**src/rtl/multih_sym_strobe_gen.sv**
```systemverilog
// Symbol-timing and stimulus sequencer for the multi-h demodulator datapath:
// symbol/half-symbol strobes, rotator select, h-index cycling and PN data.
`timescale 1ns/1ps
module multih_sym_strobe_gen #(
  parameter int unsigned CNT_W        = 8,
  parameter int unsigned ROT_W        = 5,
  parameter int unsigned H_COUNT      = 2,
  parameter int unsigned H_W          = 2,
  parameter int unsigned PN_W         = 16,
  parameter logic [PN_W-1:0] PN_POLY  = 16'h008e,
  parameter logic [PN_W-1:0] PN_SEED  = 16'h00ff,
  parameter int unsigned ZERO_RUN_MAX = 31
) (
  input  logic             clk,
  input  logic             reset,
  input  logic             enable,
  input  logic [CNT_W-1:0] period,
  input  logic             jitterEn,
  output logic             symEn,
  output logic             sym2xEn,
  output logic [ROT_W-1:0] rotSel,
  output logic             rotWrap,
  output logic [H_W-1:0]   hIdx,
  output logic             pnBit,
  output logic             dataBit
);

  localparam int unsigned ZC_W      = 5;
  localparam int unsigned MIN_PER   = 4;

  typedef enum logic {RUN = 1'b0, STALL = 1'b1} stateT;

  stateT             state, stateNext;
  logic [CNT_W-1:0]  cnt, cntNext;
  logic [CNT_W-1:0]  periodReg, periodNext;
  logic [PN_W-1:0]   sr, srNext;
  logic [ZC_W-1:0]   zeroCount, zcNext;
  logic [ROT_W-1:0]  rotNext;
  logic [H_W-1:0]    hNext;
  logic              symNext, sym2Next, wrapNext, pnNext, dataNext;
  logic [CNT_W-1:0]  half, lastCnt;

  assign half    = periodReg >> 1;
  assign lastCnt = periodReg - CNT_W'(1);

  // State register: every piece of state, including the registered outputs
  always_ff @(posedge clk or negedge reset) begin
    if (!reset) begin
      state     <= RUN;
      cnt       <= '0;
      periodReg <= CNT_W'(MIN_PER);
      sr        <= PN_SEED;
      zeroCount <= '0;
      symEn     <= 1'b0;
      sym2xEn   <= 1'b0;
      rotSel    <= '0;
      rotWrap   <= 1'b0;
      hIdx      <= '0;
      pnBit     <= 1'b0;
      dataBit   <= 1'b0;
    end else begin
      state     <= stateNext;
      cnt       <= cntNext;
      periodReg <= periodNext;
      sr        <= srNext;
      zeroCount <= zcNext;
      symEn     <= symNext;
      sym2xEn   <= sym2Next;
      rotSel    <= rotNext;
      rotWrap   <= wrapNext;
      hIdx      <= hNext;
      pnBit     <= pnNext;
      dataBit   <= dataNext;
    end
  end

  // Next-state logic; with enable low everything holds and strobes drop
  always_comb begin
    stateNext  = state;
    cntNext    = cnt;
    periodNext = periodReg;
    srNext     = sr;
    zcNext     = zeroCount;
    rotNext    = rotSel;
    hNext      = hIdx;
    dataNext   = dataBit;
    pnNext     = pnBit;
    symNext    = 1'b0;
    sym2Next   = 1'b0;
    wrapNext   = 1'b0;

    if (enable) begin
      symNext  = (cnt == '0) && (state == RUN);
      sym2Next = symNext || (cnt == half);

      // Period is only sampled at the symbol boundary
      if (cnt == '0) begin
        periodNext = (period < CNT_W'(MIN_PER)) ? CNT_W'(MIN_PER) : period;
      end

      case (state)
        STALL: begin
          stateNext = RUN;
          cntNext   = '0;
        end
        default: begin
          if (cnt == lastCnt) begin
            if (jitterEn && pnBit) begin
              stateNext = STALL;
            end else begin
              cntNext = '0;
            end
          end else begin
            cntNext = cnt + CNT_W'(1);
          end
        end
      endcase

      if (symNext) begin
        rotNext  = rotSel + ROT_W'(1);
        wrapNext = &rotSel;
        hNext    = (hIdx == H_W'(H_COUNT - 1)) ? '0 : hIdx + H_W'(1);
        dataNext = pnBit;
      end

      // Zero-run limit forces feedback so the register cannot lock up at zero
      if (sr[0] || (zeroCount == ZC_W'(ZERO_RUN_MAX))) begin
        srNext = (sr >> 1) ^ PN_POLY;
        zcNext = '0;
      end else begin
        srNext = sr >> 1;
        zcNext = zeroCount + ZC_W'(1);
      end
      pnNext = sr[0];
    end
  end

endmodule
```
**config.mk**
```make
export PLATFORM = asap7
export DESIGN_NAME = multih_sym_strobe_gen
export DESIGN_NICKNAME = d
export VERILOG_FILES = /design/src/rtl/multih_sym_strobe_gen.sv
export SDC_FILE = /design/constraint.sdc
export NUM_CORES = 1
export LEC_CHECK = 0
export BUFFER_PORTS_ARGS = -buffer_cell BUFx4_ASAP7_75t_R
export CORE_UTILIZATION = 59
export CORNER = TC
export DETAILED_ROUTE_END_ITERATION = 10
export PLACE_DENSITY = 0.81
export SLEW_MARGIN = 0
export SYNTH_ARGS = -nofsm -noshare
export SYNTH_HDL_FRONTEND = slang
export SYNTH_SLANG_ARGS = --single-unit
```
**constraint.sdc**
```tcl
# times in ps, capacitances in fF
create_clock -name clk -period 400 [get_ports clk]
set_input_delay 20 -clock clk [delete_from_list [all_inputs] [get_ports clk]]
set_output_delay 20 -clock clk [all_outputs]
set_load 0.5 [all_outputs]
```
==> summary.md, run 1 <==
| Metric | Value |
|---|---|
| 1st-pass router iterations | 3 |
| WL final | 554 um |
| Rel. slew slack | between 50% and 60% |
| CP Class | reg -> reg |
| Clock share of power | between 10% and 20% |
| WL per Instance | 1.56 um |
| Total power | 0.483 mW |
| # resized after CTS | 0 |
| Iter 0 DRT Violations | between 50 and 60 |
| DIE WIDTH | 9.54 um |
| Final Hold Viols | 0 |
| Setup violators final | 0 |
| First-pass GRT wire length | 922 um |
| Critical-path top delay cell | DFFASRHQNx1 |
| Mapped cell area | 33.5 um^2 |
| Critical Path RT | between 400 and 500 ps |
| CTS tree | built |
| Fmax | 2700 MHz |
| Critical path's largest stage delay | around 91 ps |
| Worst-path clk slew | approximately 37 ps |
| Die height | 9.54 um |
| Die area | 91.0 um^2 |
| Worst-Skew Late Latency | 53 ps |
| Worst IR Drop VDD | 2.57 mV |
| Largest net degree at the start of global routing | 34 |
| Worst Max-Slew Pin Slew | 142 ps |
| Share of layout cells above drive strength 1 | 32.5% |
| Top FF cell, synth | DFFASRHQNx1 |
| HPWL after DPL | 393 um |
| Max Cap Viol | 0 |
| ANT nets after route | 0 |
| CTS Buf Count | 5 |
| Final nets | 314 |
| Switch share | 35.0% |
| Final non-filler cell area | 40.2 um^2 |
| DP Area | between 30 and 40 um^2 |
| Min-Delay Path Class | in -> reg |
| Vias per cell | 6.35 |
| Min Tclk post-route | 370 ps |
| CORE AREA | ~55 um^2 |
| Final global-route overflow total | 0 |
| Flop pwr share | 43.9% |
| Pins Over Slew Limit | 0 |
| Starting Density | 61.3% |
| GP Congestion | 0.520 |
| Comb power frac | 43.6% |
| # diodes | 0 |
| PwrDens | 12000 nW/um^2 |
| Clock buffer depth | 2 |
| Remaining DRCs | 0 |
| Sequential cell area fraction in the yosys report | roughly 47% |
| Final TNS setup | 0 ps |
| Post-synth ARST share | between 90% and 100% |
| CTS Root Cell | BUFx2 |
| Critical Path End Type | register |
| Via Count | between 2k and 2.5k |
| YS warnings | 1 |
| Area growth syn-to-layout | 19.8% |
| Vias in the first global route | 2017 |
| Avg Cell Area, Syn | between 0.1 and 0.15 um^2 |
| Clk_skew | 5.10 ps |
| Status | finished, final reports clean |
| Synth Register Bits | 42 |
| Signal arrival time at the worst endpoint | 421 ps |
| # rows | 27 |
| Crit-path max FO | 13 |
| Leakage | 26.4 nW |
| Final period utilization | 92.6% |
| NetSw | 0.169 mW |
| Post-synth cell types | 28 |
| Most frequent cells in the layout | DFFASRHQNx1, TIEHIx1, INVx1 |
| Crit-path cells | AND5x2 > AND2x2 > XNOR2x2 > OA211x2 > OA211x2 > OA211x2 > AO221x2 |
| Sink Count | 42 |
| Int Power | 0.314 mW |
| RSZ-0062 raised after global routing | no |
| Io pins | 24 |
| Critical path's most frequent cell | OA211x2 |
| Post-Synthesis Cells | 224 |
| CP Launch Type | register |
| Gr usage total | between 8 and 9% |
| H-tree Lvls | 2 |
| IO buf count | 23 |
| Post-CTS setup buffers | 0 |
through the flow:
stage	utilization, %	setup slack (ps)	cells	hold WS [ps]
global route	73.5	23.8	356	0.113
CTS	73.2	33.5	354	0.179
floorplan	-	65.5	265	-6.67
detailed placement	70.7	38.4	337	45.2
finish	73.5	29.6	356	3.23
global placement	70.7	42.2	337	44.9
critical path, delay by kind of cell (launching register included):
family           cells  cell delay (ps)
XOR/XNOR             1               34
AO/OA/AOI/OAI        4              163
AND/OR/NAND/NOR      2               77
flip-flops           1               91
layout make-up:
type                            count  area [um^2]
Tap cell                           54         1.57
Clock buffer                        6        0.539
Timing Repair Buffer               39         3.57
Multi-Input combinational cell    136         15.1
Tie cell                           42         1.84
Fill cell                         286         14.5
Inverter                           36         1.57
Sequential cell                    42         15.9
Clock inverter                      1       0.0729
timing repair:
| action | 4_1_cts | 5_1_grt |
|---|---|---|
| endpoints found under the setup margin | 0 | 0 |
| hold buffers | 10 | 2 |
| endpoints found under the hold margin | 49 | 2 |
state kept, by name (all words and copies together), names as in the netlist:
| signal | count |
|---|---|
| dataBit | 1 |
| rotWrap | 1 |
| periodReg | 8 |
| cnt | 8 |
| sr | 8 |
| symEn | 1 |
| hIdx | 2 |
| pnBit | 1 |
| rotSel | 5 |
| sym2xEn | 1 |
| zeroCount | 5 |
| state | 1 |
logic make-up (layout without fill, tap and decap cells):
| family | after synthesis | count (layout) | synth area share [%] |
|---|---|---|---|
| flip-flops | 42 | 42 | 47.5 |
| other | 1 | 42 | 0.130 |
| XOR/XNOR | 24 | 24 | 11.5 |
| buffers and inverters | 45 | 82 | 7.39 |
| AO/OA/AOI/OAI | 44 | 44 | 14.7 |
| AND/OR/NAND/NOR | 68 | 68 | 18.8 |
power groups by stage:
stage,registers (mW),logic (mW),clock network (mW)
floorplan,0.203,0.183,0
detailed placement,0.215,0.207,0
finish,0.212,0.211,0.0607
CTS,0.211,0.209,0.0615
global placement,0.214,0.205,0
global route,0.215,0.219,0.0649
synth_stat cells (all sizes together), types with 4 or more instances:
cell / number / area share (%)
AND2: 6 / 1.6
XNOR2: 22 / 11
NOR2: 14 / 3.7
NAND2: 11 / 2.9
AOI21: 6 / 2.1
OR4: 5 / 1.5
OA21: 9 / 2.7
OR3: 9 / 2.3
DFFASRHQN: 42 / 47
AO21: 13 / 3.4
INV: 36 / 4.7
BUF: 9 / 2.7
AO221: 8 / 3.7
AND3: 14 / 3.7
OR2: 4 / 1.0
final timing paths:
| kind | from | end | slack, ps | depth (start not counted) |
|---|---|---|---|---|
| max | periodReg[1]$_DFFE_PN0P_ | cnt[5]$_DFFE_PN0P_ | 30 | 7 |
| min | enable | sr[7]$_DFFE_PN1P_ | 3 | 3 |
| max reg2reg | periodReg[1]$_DFFE_PN0P_ | cnt[5]$_DFFE_PN0P_ | 30 | 7 |
| min reg2reg | sr[7]$_DFFE_PN1P_ | sr[7]$_DFFE_PN1P_ | 55 | 1 |
| max in group asynchronous | reset | periodReg[5]$_DFFE_PN0P_ | 290 | 5 |
| min in group asynchronous | reset | sr[5]$_DFFE_PN1P_ | 12 | 4 |
layer usage:
metal	wire length (um)	part of all wire (%)	vias to the layer above	global-route usage, %
M1	-	-	849	-
M2	200	36	1253	18.9
M3	279	50	137	15.9
M4	55	9.9	21	2.30
M5	18	3.2	0	2.40
M6	0	0	0	0
M7	0	0	-	0
Power figures use the tool's default switching activity.
==> run 2, diff against run 1 <==
==> constraint.sdc (replaced) <==
# times in ps, capacitances in fF
create_clock -name clk -period 420 [get_ports clk]
set_input_delay 21 -clock clk [delete_from_list [all_inputs] [get_ports clk]]
set_output_delay 21 -clock clk [all_outputs]
set_load 0.5 [all_outputs]
==> summary.md, run 2 (same netlist as run 1, synthesis figures left out) <==
| Metric | Value |
|---|---|
| Die height | 9.54 um (unchanged) |
| Signal arrival time at the worst endpoint | 418 ps (-3 ps) |
| Int Power | 0.294 mW (-6.3%) |
| Critical path's largest stage delay | 90 ps (about the same) |
| Starting Density | 61.3% (unchanged) |
| Register area | 15.9 um^2 (unchanged) |
| M4 routed WL | 45 um (-18%) |
| Crit-path max FO | 13 (unchanged) |
| CTS Buf Count | 5 (unchanged) |
| Setup ws final | 53.2 ps (+23.7 ps) |
| Critical-path top delay cell | DFFASRHQNx1 |
| CTS Root Cell | BUFx2 |
| Final period utilization | 87.3% (-5.3 points) |
| Remaining DRCs | 0 (unchanged) |
| Worst IR Drop VDD | 2.79 mV (+8.6%) |
| CP Launch Type | register |
| Final Hold Viols | 0 (unchanged) |
| Post-CTS setup buffers | 0 (unchanged) |
| M3 wire len | 250 um (-10%) |
| Share of layout cells above drive strength 1 | 32.0% (-0.45 points) |
| Setup violators final | 0 (unchanged) |
| # diodes | 0 (unchanged) |
| CP Class | reg -> reg |
| Crit path to | cnt[5]$_DFFE_PN0P_ |
| Final global-route overflow total | 0 (unchanged) |
| # resized after CTS | 0 (unchanged) |
| IO buf count | 23 (unchanged) |
| HPWL after DPL | 366 um (-6.9%) |
| Crit-path cells | AND5x2 > AND2x2 > XNOR2x2 > OA211x2 > OA211x2 > OA211x2 > AO221x2 |
| Min Tclk post-route | 367 ps (-3.65 ps) |
| Fmax | 2730 MHz (+1.0%) |
| H-tree Lvls | 2 (unchanged) |
| PwrDens | 11300 nW/um^2 (-5.8%) |
| Worst Max-Slew Pin Slew | 133 ps (-8.96 ps) |
| Status | finished, final reports clean |
| Clock share of power | 12.0% (-0.6 points) |
| Pre-CTS setup slack | 57.4 ps (+19.0 ps) |
| Final TNS setup | 0 ps (unchanged) |
| # rows | 27 (unchanged) |
| Reg2Reg Depth | 7 (unchanged) |
| Post-CTS Hold Fix Bufs | 10 (unchanged) |
| Max Cap Viol | 0 (unchanged) |
| Most frequent cells in the layout | DFFASRHQNx1, TIEHIx1, INVx1 |
| Via Count | 2187 (-3.2%) |
| M2 WL | 195 um (-2.5%) |
| WL per Instance | 1.42 um (-8.5%) |
| Final non-filler cell area | 39.9 um^2 (-0.73%) |
| GP Congestion | 0.517 (-0.61%) |
| Flop pwr share | 44.8% (+0.9 points) |
| Clock buffer depth | 2 (unchanged) |
| Worst-Skew Late Latency | 54 ps (about the same) |
| Worst reg2reg startpoint | periodReg[1]$_DFFE_PN0P_ |
| RSZ-0062 raised after global routing | no |
| CORE AREA | 54.7 um^2 (unchanged) |
| Largest net degree at the start of global routing | 31 (-8.8%) |
| Worst-path clk slew | 36 ps (about the same) |
| Launch point of the worst path | periodReg[1]$_DFFE_PN0P_ |
| Critical Path RT | 471 ps (+21 ps) |
| Multi-input gate area | 15.1 um^2 (unchanged) |
| Vias per cell | 6.18 (-2.7%) |
| 1st-pass router iterations | 3 (unchanged) |
| Clk_skew | 5.60 ps (+0.499 ps) |
| Pins Over Slew Limit | 0 (unchanged) |
| WL final | 504 um (-9.0%) |
| Iter 0 DRT Violations | 48 (-19%) |
| DIE WIDTH | 9.54 um (unchanged) |
| Worst R2R End | cnt[5]$_DFFE_PN0P_ |
| Area growth syn-to-layout | 18.9% |
| Sink Count | 42 (unchanged) |
| Critical Path End Type | register |
| Reg2Reg Setup Slack | 53 ps (+24 ps) |
| NetSw | 0.157 mW (-6.8%) |
| Rel. slew slack | 58.5% (+2.8 points) |
| Final nets | 311 (-0.96%) |
| Die area | 91.0 um^2 (unchanged) |
| Comb power frac | 43.2% (-0.4 points) |
| Total power | 0.452 mW (-6.5%) |
| ANT nets after route | 0 (unchanged) |
| DP Area | 38.4 um^2 (-0.68%) |
| CTS tree | built |
| Io pins | 24 (unchanged) |
| FILL cells | 292 (+2.1%) |
| Regs by FF count | cnt x8, periodReg x8, sr x8 |
| Switch share | 34.8% (-0.13 points) |
| Leakage | 25.7 nW (-2.4%) |
| Vias in the first global route | 1924 (-4.6%) |
| Critical path's most frequent cell | OA211x2 |
| First-pass GRT wire length | 844 um (-8.5%) |
| Gr usage total | 7.26% (-0.81 points) |
| Min-Delay Path Class | in -> reg |
run 2: cell types whose count changed in the layout (fill, tap and decap cells not counted):
cell and delta:
BUFx3 -3, BUFx8 -1, BUFx2 +2
run 2: layer usage:
| layer | up-vias | track usage [%] | part of all wire (%) |
|---|---|---|---|
| M7 | - | 0 | 0 |
| M6 | 0 | 0 | 0 |
| M5 | 0 | 1.97 | 2.6 |
| M4 | 19 | 2.34 | 8.9 |
| M3 | 117 | 14.7 | 50 |
| M2 | 1207 | 16.5 | 39 |
| M1 | 844 | - | - |
run 2: final cells by class:
cell class	instances	share of cell area, %
inverters	36	3.95
clock buffers	7	1.28
flip-flops and latches	42	39.9
multi-input cells	136	37.9
well taps	54	3.95
repair buffers	36	8.29
tie cells	42	4.60
clock inverters	1	0.183
run 2: power groups by stage:
stage,sequential (mW),combinational (mW),clock (mW)
2_1_floorplan,0.193,0.174,0
3_3_place_gp,0.205,0.192,0
3_5_place_dp,0.206,0.193,0
4_1_cts,0.202,0.195,0.0554
5_1_grt,0.206,0.204,0.0575
6_report,0.202,0.195,0.0543
run 2: how the worst min path moves through the flow:
stage | start | end | cells past startpoint
5_1_grt | enable | sr[7]$_DFFE_PN1P_ | 3
4_1_cts | enable | sr[7]$_DFFE_PN1P_ | 3
3_5_place_dp | reset | cnt[0]$_DFFE_PN0P_ | 1
3_3_place_gp | reset | zeroCount[4]$_DFFE_PN0P_ | 1
6_report | enable | sr[7]$_DFFE_PN1P_ | 3
2_1_floorplan | reset | periodReg[2]$_DFFE_PN1P_ | 0
run 2: worst max-delay path, delay by kind of cell, from the launching register on:
| kind | cells | cell delay [ps] |
|---|---|---|
| AOI/OAI and AO/OA | 4 | 162 |
| DFF | 1 | 90 |
| and+or+nand+nor | 2 | 76 |
| xor gates and xnor gates | 1 | 34 |
run 2: per-stage QoR:
stage          hold WS [ps]  utilization (%)  std cells
2_1_floorplan         -5.67                -        265
3_3_place_gp           46.6             70.3        334
3_5_place_dp           46.2             70.3        334
4_1_cts                1.33             72.7        352
5_1_grt               0.947             72.9        354
6_report               3.96             72.9        354
==> run 3, diff against run 2 <==
--- a/config.mk
+++ b/config.mk
@@ -6,6 +6,7 @@
 export NUM_CORES = 1
 export LEC_CHECK = 0
 export BUFFER_PORTS_ARGS = -buffer_cell BUFx4_ASAP7_75t_R
+export CORE_MARGIN = 1.5
 export CORE_UTILIZATION = 59
 export CORNER = TC
 export DETAILED_ROUTE_END_ITERATION = 10
==> summary.md, run 3 (same netlist as run 1, synthesis figures left out) <==
| Metric | Value |
|---|---|
| Most frequent cells in the layout | DFFASRHQNx1, TIEHIx1, INVx1 |
| Total power | 0.468 mW (+3.7%) |
| Final nets | 311 (unchanged) |
| H-tree Lvls | 2 (unchanged) |
| # rows | 27 (unchanged) |
| CORE AREA | 54.7 um^2 (unchanged) |
| PwrDens | 11700 nW/um^2 (+3.0%) |
| Status | finished, final reports clean |
| Crit-path max FO | 13 (unchanged) |
| DIE WIDTH | 10.5 um (+10%) |
| Setup ws final | 53.4 ps (+0.202 ps) |
| Critical Path RT | 473 ps (+2 ps) |
| Gr usage total | 6.36% (-0.90 points) |
| Final Hold Viols | 0 (unchanged) |
| # resized after CTS | 0 (unchanged) |
| IO buf count | 23 (unchanged) |
| Final non-filler cell area | 40.2 um^2 (+0.62%) |
| First-pass GRT wire length | 926 um (+9.7%) |
| Rel. slew slack | 56.4% (-2.1 points) |
| Sink Count | 42 (unchanged) |
| Die height | 10.5 um (+10%) |
| Leakage | 26.2 nW (+1.7%) |
| Min Tclk post-route | 367 ps (-0.202 ps) |
| # diodes | 0 (unchanged) |
| Min-Delay Path Class | in -> reg |
| Global-route track usage on M3 | 12.9% (-1.7 points) |
| CTS Root Cell | BUFx2 |
| Final core occ | 73.4% (+0.45 points) |
| Via Count | 2165 (-1.0%) |
| CTS Buf Count | 5 (unchanged) |
| Worst-path clk slew | 36 ps (about the same) |
| Pins Over Slew Limit | 0 (unchanged) |
| Remaining DRCs | 0 (unchanged) |
| Critical Path End Type | register |
| Share of layout cells above drive strength 1 | 32.0% (unchanged) |
| Worst Max-Slew Pin Slew | 140 ps (+6.76 ps) |
| Clk_skew | 6.38 ps (+0.781 ps) |
| CTS tree | built |
| Max Cap Viol | 0 (unchanged) |
| Final period utilization | 87.3% (about the same) |
| Pre-CTS setup slack | 56.9 ps (-0.477 ps) |
| Final TNS setup | 0 ps (unchanged) |
| 1st-pass router iterations | 3 (unchanged) |
| DP Area | 38.4 um^2 (unchanged) |
| Starting Density | 61.3% (unchanged) |
| CP Launch Type | register |
| Vias per cell | 6.12 (-1.0%) |
| ANT nets after route | 0 (unchanged) |
| GR Util M4 | 1.45% (-0.89 points) |
| GP Congestion | 0.528 (+2.0%) |
| WL per Instance | 1.57 um (+10%) |
| Signal arrival time at the worst endpoint | 420 ps (+2 ps) |
| Largest net degree at the start of global routing | 34 (+9.7%) |
| M2 Use GR | 14.5% (-2.1 points) |
| Die area | 111 um^2 (+22%) |
| Setup violators final | 0 (unchanged) |
| HPWL after DPL | 411 um (+12%) |
| Worst IR Drop VDD | 2.48 mV (-11%) |
| Io pins | 24 (unchanged) |
| Regs by FF count | cnt x8, periodReg x8, sr x8 |
| GRT busiest layer | M2 |
| Vias in the first global route | 1978 (+2.8%) |
| Worst-Skew Late Latency | 55 ps (about the same) |
| Clock buffer depth | 2 (unchanged) |
| Area growth syn-to-layout | 19.7% |
| WL final | 555 um (+10%) |
| Iter 0 DRT Violations | 44 (-8.3%) |
| Fmax | 2730 MHz (about the same) |
| CP Class | reg -> reg |
| Final global-route overflow total | 0 (unchanged) |
| RSZ-0062 raised after global routing | no |
==> run 3: cell count changes in the layout (fill, tap and decap cells not counted) <==
| cell | previous run | this run |
|---|---|---|
| BUFx10 | 0 | 1 |
| BUFx2 | 19 | 17 |
| BUFx8 | 0 | 1 |
| INVx3 | 1 | 0 |
| INVx4 | 0 | 1 |
==> run 3: per-stage QoR <==
step | std cells | hold slack, ps
2_1_floorplan | 265 | -5.67
3_3_place_gp | 334 | 45.3
3_5_place_dp | 334 | 45.3
4_1_cts | 352 | 0.419
5_1_grt | 354 | 1.31
6_report | 354 | 4.26
==> run 3: path summary, 6_finish.rpt <==
kind / to / startpoint / slack, ps / cells past startpoint
hold reg to reg: sr[7]$_DFFE_PN1P_ / sr[7]$_DFFE_PN1P_ / 55 / 1
setup reg to reg: cnt[5]$_DFFE_PN0P_ / periodReg[1]$_DFFE_PN0P_ / 53 / 7
min in group asynchronous: sr[0]$_DFFE_PN1P_ / reset / 12 / 4
max in group asynchronous: cnt[1]$_DFFE_PN0P_ / reset / 311 / 5
hold / removal: sr[7]$_DFFE_PN1P_ / enable / 4 / 3
setup / recovery: cnt[5]$_DFFE_PN0P_ / periodReg[1]$_DFFE_PN0P_ / 53 / 7
==> run 3: layout make-up <==
cell class	instances	area, um^2
flip-flops and latches	42	15.9
multi-input cells	136	15.1
fillers	285	14.6
repair buffers	36	3.31
tie cells	42	1.84
inverters	36	1.57
well taps	54	1.57
clock buffers	7	0.744
clock inverters	1	0.0875
==> run 3: power breakdown <==
part	internal, mW	switching [mW]
clock network	0.0312	0.0383
registers	0.154	0.0487
logic	0.122	0.0736
total	0.308	0.161
==> run 3: per-layer routing <==
metal  share of wire [%]  vias up  wire, um
M3                    51      113       283
M5                   3.4        0        19
M7                     0        -         0
M1                     -      844         -
M6                     0        0         0
M4                   8.6       20        48
M2                    37     1188       204
==> run 3: critical path, cell delays in order, from the launching register on <==
cell	delay (ps)
DFFASRHQNx1	91
AND5x2	51
AND2x2	25
XNOR2x2	34
OA211x2	33
OA211x2	48
OA211x2	45
AO221x2	36
==> run 3: timing repair <==
item	4_1_cts	5_1_grt
hold endpoints to repair	49	2
setup buffers	0	0
hold buffers	10	2
